File: src/rtl/dlfloat_operand_loader_if.sv
// Byte-stream input and operand-pair output handshakes of the DLFloat16 operand loader.
// The DUT takes the slave view; the upstream producer and the MAC consumer take the master view.
interface dlfloat_operand_loader_if #(
  parameter int DEPTH = 4
);
  localparam int CNT_W = $clog2(DEPTH) + 1;

  logic [7:0]       byte_in;
  logic             byte_valid;
  logic             byte_ready;
  logic             frame_clr;
  logic [15:0]      pair_a;
  logic [15:0]      pair_b;
  logic             pair_valid;
  logic             pair_ready;
  logic             pair_nan;
  logic             pair_zero;
  logic [CNT_W-1:0] fifo_count;

  modport master (
    output byte_in, byte_valid, frame_clr, pair_ready,
    input  byte_ready, pair_a, pair_b, pair_valid, pair_nan, pair_zero, fifo_count
  );

  modport slave (
    input  byte_in, byte_valid, frame_clr, pair_ready,
    output byte_ready, pair_a, pair_b, pair_valid, pair_nan, pair_zero, fifo_count
  );
endinterface

File: src/rtl/dlfloat_operand_loader.sv
// Assembles a byte stream into DLFloat16 (a, b) operand pairs and buffers them in a
// first-word-fall-through FIFO with NaN/zero flags decoded at the head.
module dlfloat_operand_loader #(
  parameter int DEPTH     = 4,
  parameter bit MSB_FIRST = 1'b1
) (
  input logic                      clk,
  input logic                      rst,
  dlfloat_operand_loader_if.slave  bus
);
  localparam int AW = $clog2(DEPTH);
  localparam int CW = $clog2(DEPTH) + 1;

  typedef enum logic [1:0] {A_HI, A_LO, B_HI, B_LO} state_t;

  state_t        r_state;
  state_t        w_state_nxt;
  logic [15:0]   r_a;
  logic [7:0]    r_b1;
  logic [31:0]   r_mem [DEPTH];
  logic [AW-1:0] r_wptr;
  logic [AW-1:0] r_rptr;
  logic [CW-1:0] r_count;

  logic          w_full;
  logic          w_byte_ready;
  logic          w_accept;
  logic          w_take;
  logic          w_push;
  logic          w_pop;
  logic          w_valid;
  logic [15:0]   w_b;
  logic [31:0]   w_head;
  logic [15:0]   w_head_a;
  logic [15:0]   w_head_b;

  // Only the completing byte can stall; the first three always land in the partial register.
  assign w_full       = (r_count == CW'(DEPTH));
  assign w_byte_ready = !rst && ((r_state != B_LO) || !w_full);
  assign w_accept     = bus.byte_valid && w_byte_ready;
  assign w_take       = w_accept && !bus.frame_clr;
  assign w_push       = w_take && (r_state == B_LO);
  assign w_valid      = (r_count != '0);
  assign w_pop        = w_valid && bus.pair_ready;
  assign w_b          = MSB_FIRST ? {r_b1, bus.byte_in} : {bus.byte_in, r_b1};

  always_ff @(posedge clk) begin
    if (rst) r_state <= A_HI;
    else     r_state <= w_state_nxt;
  end

  always_comb begin
    w_state_nxt = r_state;
    if (bus.frame_clr) begin
      w_state_nxt = A_HI;
    end else if (w_accept) begin
      case (r_state)
        A_HI:    w_state_nxt = A_LO;
        A_LO:    w_state_nxt = B_HI;
        B_HI:    w_state_nxt = B_LO;
        default: w_state_nxt = A_HI;
      endcase
    end
  end

  always_ff @(posedge clk) begin
    if (rst || bus.frame_clr) begin
      r_a  <= '0;
      r_b1 <= '0;
    end else if (w_take) begin
      case (r_state)
        A_HI:    r_a  <= MSB_FIRST ? {bus.byte_in, 8'h00} : {8'h00, bus.byte_in};
        A_LO:    r_a  <= MSB_FIRST ? {r_a[15:8], bus.byte_in} : {bus.byte_in, r_a[7:0]};
        B_HI:    r_b1 <= bus.byte_in;
        default: begin
          r_a  <= '0;
          r_b1 <= '0;
        end
      endcase
    end
  end

  // FIFO storage carries no reset: empty entries are masked at the outputs.
  always_ff @(posedge clk) begin
    if (w_push) r_mem[r_wptr] <= {r_a, w_b};
  end

  always_ff @(posedge clk) begin
    if (rst) begin
      r_wptr  <= '0;
      r_rptr  <= '0;
      r_count <= '0;
    end else begin
      if (w_push) r_wptr <= r_wptr + AW'(1);
      if (w_pop)  r_rptr <= r_rptr + AW'(1);
      case ({w_push, w_pop})
        2'b10:   r_count <= r_count + CW'(1);
        2'b01:   r_count <= r_count - CW'(1);
        default: r_count <= r_count;
      endcase
    end
  end

  assign w_head   = r_mem[r_rptr];
  assign w_head_a = w_valid ? w_head[31:16] : 16'h0000;
  assign w_head_b = w_valid ? w_head[15:0]  : 16'h0000;

  assign bus.byte_ready = w_byte_ready;
  assign bus.pair_a     = w_head_a;
  assign bus.pair_b     = w_head_b;
  assign bus.pair_valid = w_valid;
  assign bus.pair_nan   = w_valid && ((w_head_a == 16'hFFFF) || (w_head_b == 16'hFFFF));
  assign bus.pair_zero  = w_valid && ((w_head_a == 16'h0000) || (w_head_b == 16'h0000));
  assign bus.fifo_count = r_count;
endmodule

File: src/flat_wrapper.sv
// flat-port wrapper written by rule: the top's interface ports become plain ports
module dlfloat_operand_loader_flat 
#(
  parameter int DEPTH     = 4,
  parameter bit MSB_FIRST = 1'b1
)
  (clk, rst, bus_byte_in, bus_byte_valid, bus_frame_clr, bus_pair_ready, bus_byte_ready, bus_pair_a, bus_pair_b, bus_pair_valid, bus_pair_nan, bus_pair_zero, bus_fifo_count);
  dlfloat_operand_loader_if #(.DEPTH(DEPTH)) bus_i ();
  input logic clk;
  input logic rst;
  input wire logic [$bits(bus_i.byte_in)-1:0] bus_byte_in;
  input wire logic [$bits(bus_i.byte_valid)-1:0] bus_byte_valid;
  input wire logic [$bits(bus_i.frame_clr)-1:0] bus_frame_clr;
  input wire logic [$bits(bus_i.pair_ready)-1:0] bus_pair_ready;
  output wire logic [$bits(bus_i.byte_ready)-1:0] bus_byte_ready;
  output wire logic [$bits(bus_i.pair_a)-1:0] bus_pair_a;
  output wire logic [$bits(bus_i.pair_b)-1:0] bus_pair_b;
  output wire logic [$bits(bus_i.pair_valid)-1:0] bus_pair_valid;
  output wire logic [$bits(bus_i.pair_nan)-1:0] bus_pair_nan;
  output wire logic [$bits(bus_i.pair_zero)-1:0] bus_pair_zero;
  output wire logic [$bits(bus_i.fifo_count)-1:0] bus_fifo_count;
  assign bus_i.byte_in = bus_byte_in;
  assign bus_i.byte_valid = bus_byte_valid;
  assign bus_i.frame_clr = bus_frame_clr;
  assign bus_i.pair_ready = bus_pair_ready;
  assign bus_byte_ready = bus_i.byte_ready;
  assign bus_pair_a = bus_i.pair_a;
  assign bus_pair_b = bus_i.pair_b;
  assign bus_pair_valid = bus_i.pair_valid;
  assign bus_pair_nan = bus_i.pair_nan;
  assign bus_pair_zero = bus_i.pair_zero;
  assign bus_fifo_count = bus_i.fifo_count;
  dlfloat_operand_loader #(.DEPTH(DEPTH), .MSB_FIRST(MSB_FIRST)) u_core (.clk(clk), .rst(rst), .bus(bus_i));
endmodule
File: config.mk
export PLATFORM = ihp-sg13g2
export DESIGN_NAME = dlfloat_operand_loader_flat
export DESIGN_NICKNAME = d
export VERILOG_FILES = /design/src/rtl/dlfloat_operand_loader_if.sv /design/src/rtl/dlfloat_operand_loader.sv /design/src/flat_wrapper.sv
export SDC_FILE = /design/constraint.sdc
export NUM_CORES = 1
export LEC_CHECK = 0
export BUFFER_PORTS_ARGS = -buffer_cell sg13g2_buf_2
export CAP_MARGIN = 25
export CORE_UTILIZATION = 46
export CTS_CLUSTER_SIZE = 4
export DETAILED_ROUTE_END_ITERATION = 8
export PLACE_DENSITY = 0.65
export SLEW_MARGIN = 20
export SYNTH_ARGS = -nofsm -noshare
export SYNTH_HDL_FRONTEND = slang
export SYNTH_SLANG_ARGS = --single-unit
File: constraint.sdc
create_clock -name clk -period 2.7 [get_ports clk]
set_clock_uncertainty 0.1 [all_clocks]
set_input_delay 0.54 -clock clk [delete_from_list [all_inputs] [get_ports clk]]
set_output_delay 0.54 -clock clk [all_outputs]
set_load 0.01 [all_outputs]
==> metrics <==
Synth top cells by count dfrbpq_1, mux2_1, and2_1; full die area 43900 um^2; setup_tns 0 ps; Final Max Slew Viols 0; Via Count 4876; worst path required time 2060 ps; fmax 0.394 GHz; Power Total 5.93 mW; drt via density 5.85; share of layout cells above drive strength 1 0.146; post-detail-place hpwl 19.2 mm; Worst Min Path Start u_core.r_mem[1][2]; GRT Total Usage 0.0797; Yosys reg bits 163; CP Max Fanout 5; hold depth 1; number of antenna violations at the first check in global routing 0; First-pass DRT Iterations 4; relative slew slack 0.817; reg2reg path depth 6; CTS tree done; CTS Root Cell buf_8; first-pass GRT wire length 39.9 mm; Final setup viols 0; I/O pin count 52; worst-margin pin slew 458 ps; fin crit share 0.940; H-tree lvl count 5; Synth Area per Inst 24.9 um^2; Final ANT Viol Nets 0; Arr. time, crit path 1900 ps; cells after synthesis 562; final hold slack 214 ps; reg-to-reg endpoint u_core.r_mem[2][3]; largest net degree at the start of global routing 17; Synth area leaders dfrbpq_1, mux2_1, mux4_1; Post-CTS Setup Bufs 0; Max VDD drop 2770 uV; total gr overflow 0; mapped cell area 14000 um^2; Seq/Total Area, Yosys 0.570; core box area 29600 um^2; Nets 845; Syn. warnings 1; Max Root-Sink Buffers 3; DR DRC count 0; Max Cap Viol 0; Top FF cell, synth dfrbpq_1; # hold bufs at CTS 0; Yosys top cell area share 0.570; Final Hold Fails 0; IO Port Bufs 51; chip width 210 um; CTS Sinks 163; max-fanout violation count 1; critical path class flip-flop to primary output; worst r2r src u_core.r_state[1]; DRT iter0 DRCs 220; chip height 210 um; Hold EP u_core.r_mem[1][2]; later-pin clock latency in the skew report 370 ps; outcome complete, but fails checks; worst reg2reg setup slack 790 ps; Min Clock Period, post-route 2540 ps; Yosys cell types 30; most frequent cell after synthesis dfrbpq_1; ANT cells 0; Starting Density 0.473; total power divided by cell area 347 nW/um^2; drt wl/cell 30.7 um; Synth area leader dfrbpq_1; Place WS 300 ps; nature of the critical path endpoint primary output; Taps Inserted 0; Routed WL 25.6 mm; RSZ-0062 raised after global routing no; crit path launch type flip-flop; failing checks max-fanout violations; LEAKAGE 899 nW; worst hold path type flip-flop to flip-flop; routability cong. 0.479; Rows 45; vias in the first global route 5475; TritonCTS buffer count 49; final worst setup slack 162 ps; area added between synthesis and finish 21.9%; Worst-path clk slew 20 ps
==> what timing repair did <==
action,CTS,global route
setup endpoints to repair,1,1
gates resized for setup,4,9
gates cloned,0,0
==> power breakdown <==
group / switching, mW / internal, mW
clock network: 0.798 / 1.76
logic: 0.0632 / 0.0227
registers: 0.00486 / 3.28
total: 0.866 / 5.06
==> routing by layer <==
metal / track usage / vias to the layer above / routed length [um]
Metal5: 0 / - / 0
Metal4: 0 / 0 / 309
Metal3: 0.128 / 60 / 11300
Metal2: 0.198 / 2240 / 14000
Metal1: - / 2576 / -
==> flip-flops by register name, indices dropped and copies added (netlist names), named ones only <==
| name | cells |
|---|---|
| u_core.bus.fifo_count | 3 |
| u_core.r_b1 | 8 |
| u_core.r_state | 2 |
| u_core.r_rptr | 2 |
| u_core.r_wptr | 2 |
| u_core.r_a | 16 |
| u_core.r_mem | 128 |
==> layout by cell type, fill, tap and decap left out, types with 3 or more instances in the layout <==
cell type and n:
buf_2 60, inv_1 17, nand2_1 10, mux2_1 138, a21o_1 9, nor4_2 5
mux4_1 32, nand2b_1 12, dfrbpq_1 162, o21ai_1 12, xnor2_1 3, xor2_1 3
buf_16 16, nand3_1 6, and3_1 10, and2_1 35, tiehi 163, nand4_1 10
a22oi_1 9, nor2_1 31, nor4_1 7, buf_1 31, buf_4 5, or2_1 4
buf_8 34
==> worst max-delay path: stages, from the launching register on <==
cell and delay (ps):
dfrbpq_1 270, buf_2 220, mux4_1 330, nor4_2 200
nand4_1 150, nor4_1 140, or2_1 130, buf_2 90
==> layout make-up <==
cell class / count / area [um^2]
clock buffers: 49 / 1500
clock inverters: 3 / 16.3
fillers: 1478 / 12500
inverters: 14 / 76.2
multi-input cells: 344 / 5460
flip-flops and latches: 163 / 7990
tie cells: 163 / 1180
repair buffers: 97 / 865
==> kinds of logic after synthesis <==
kind of cell / Yosys count / share of synthesized area
mux: 170 / 0.266
compound gates: 31 / 0.0235
simple gates: 137 / 0.0919
other cells: 1 / 0.000518
xor+xnor: 6 / 0.00621
flops: 163 / 0.570
buf+inv: 54 / 0.0427
==> stage by stage <==
stage / cell area [um^2] / cells / utilization
6_report: 17100 / 833 / 0.577
5_1_grt: 17100 / 833 / 0.577
4_1_cts: 17000 / 833 / 0.575
3_5_place_dp: 15500 / 781 / 0.523
3_3_place_gp: 15500 / 781 / 0.523
2_1_floorplan: 15200 / 724 / -
==> worst max-delay path by stage <==
stage,slack [ps],depth (start not counted),endpoint,start
after CTS,6,7,bus_pair_zero,flip-flop
after floorplan,780,7,bus_pair_zero,flip-flop
after global placement,340,8,bus_pair_zero,flip-flop
after global routing,10,7,bus_pair_zero,flip-flop
final,160,7,bus_pair_zero,flip-flop
after detailed placement,300,8,bus_pair_zero,flip-flop
Power figures use the tool's default switching activity.
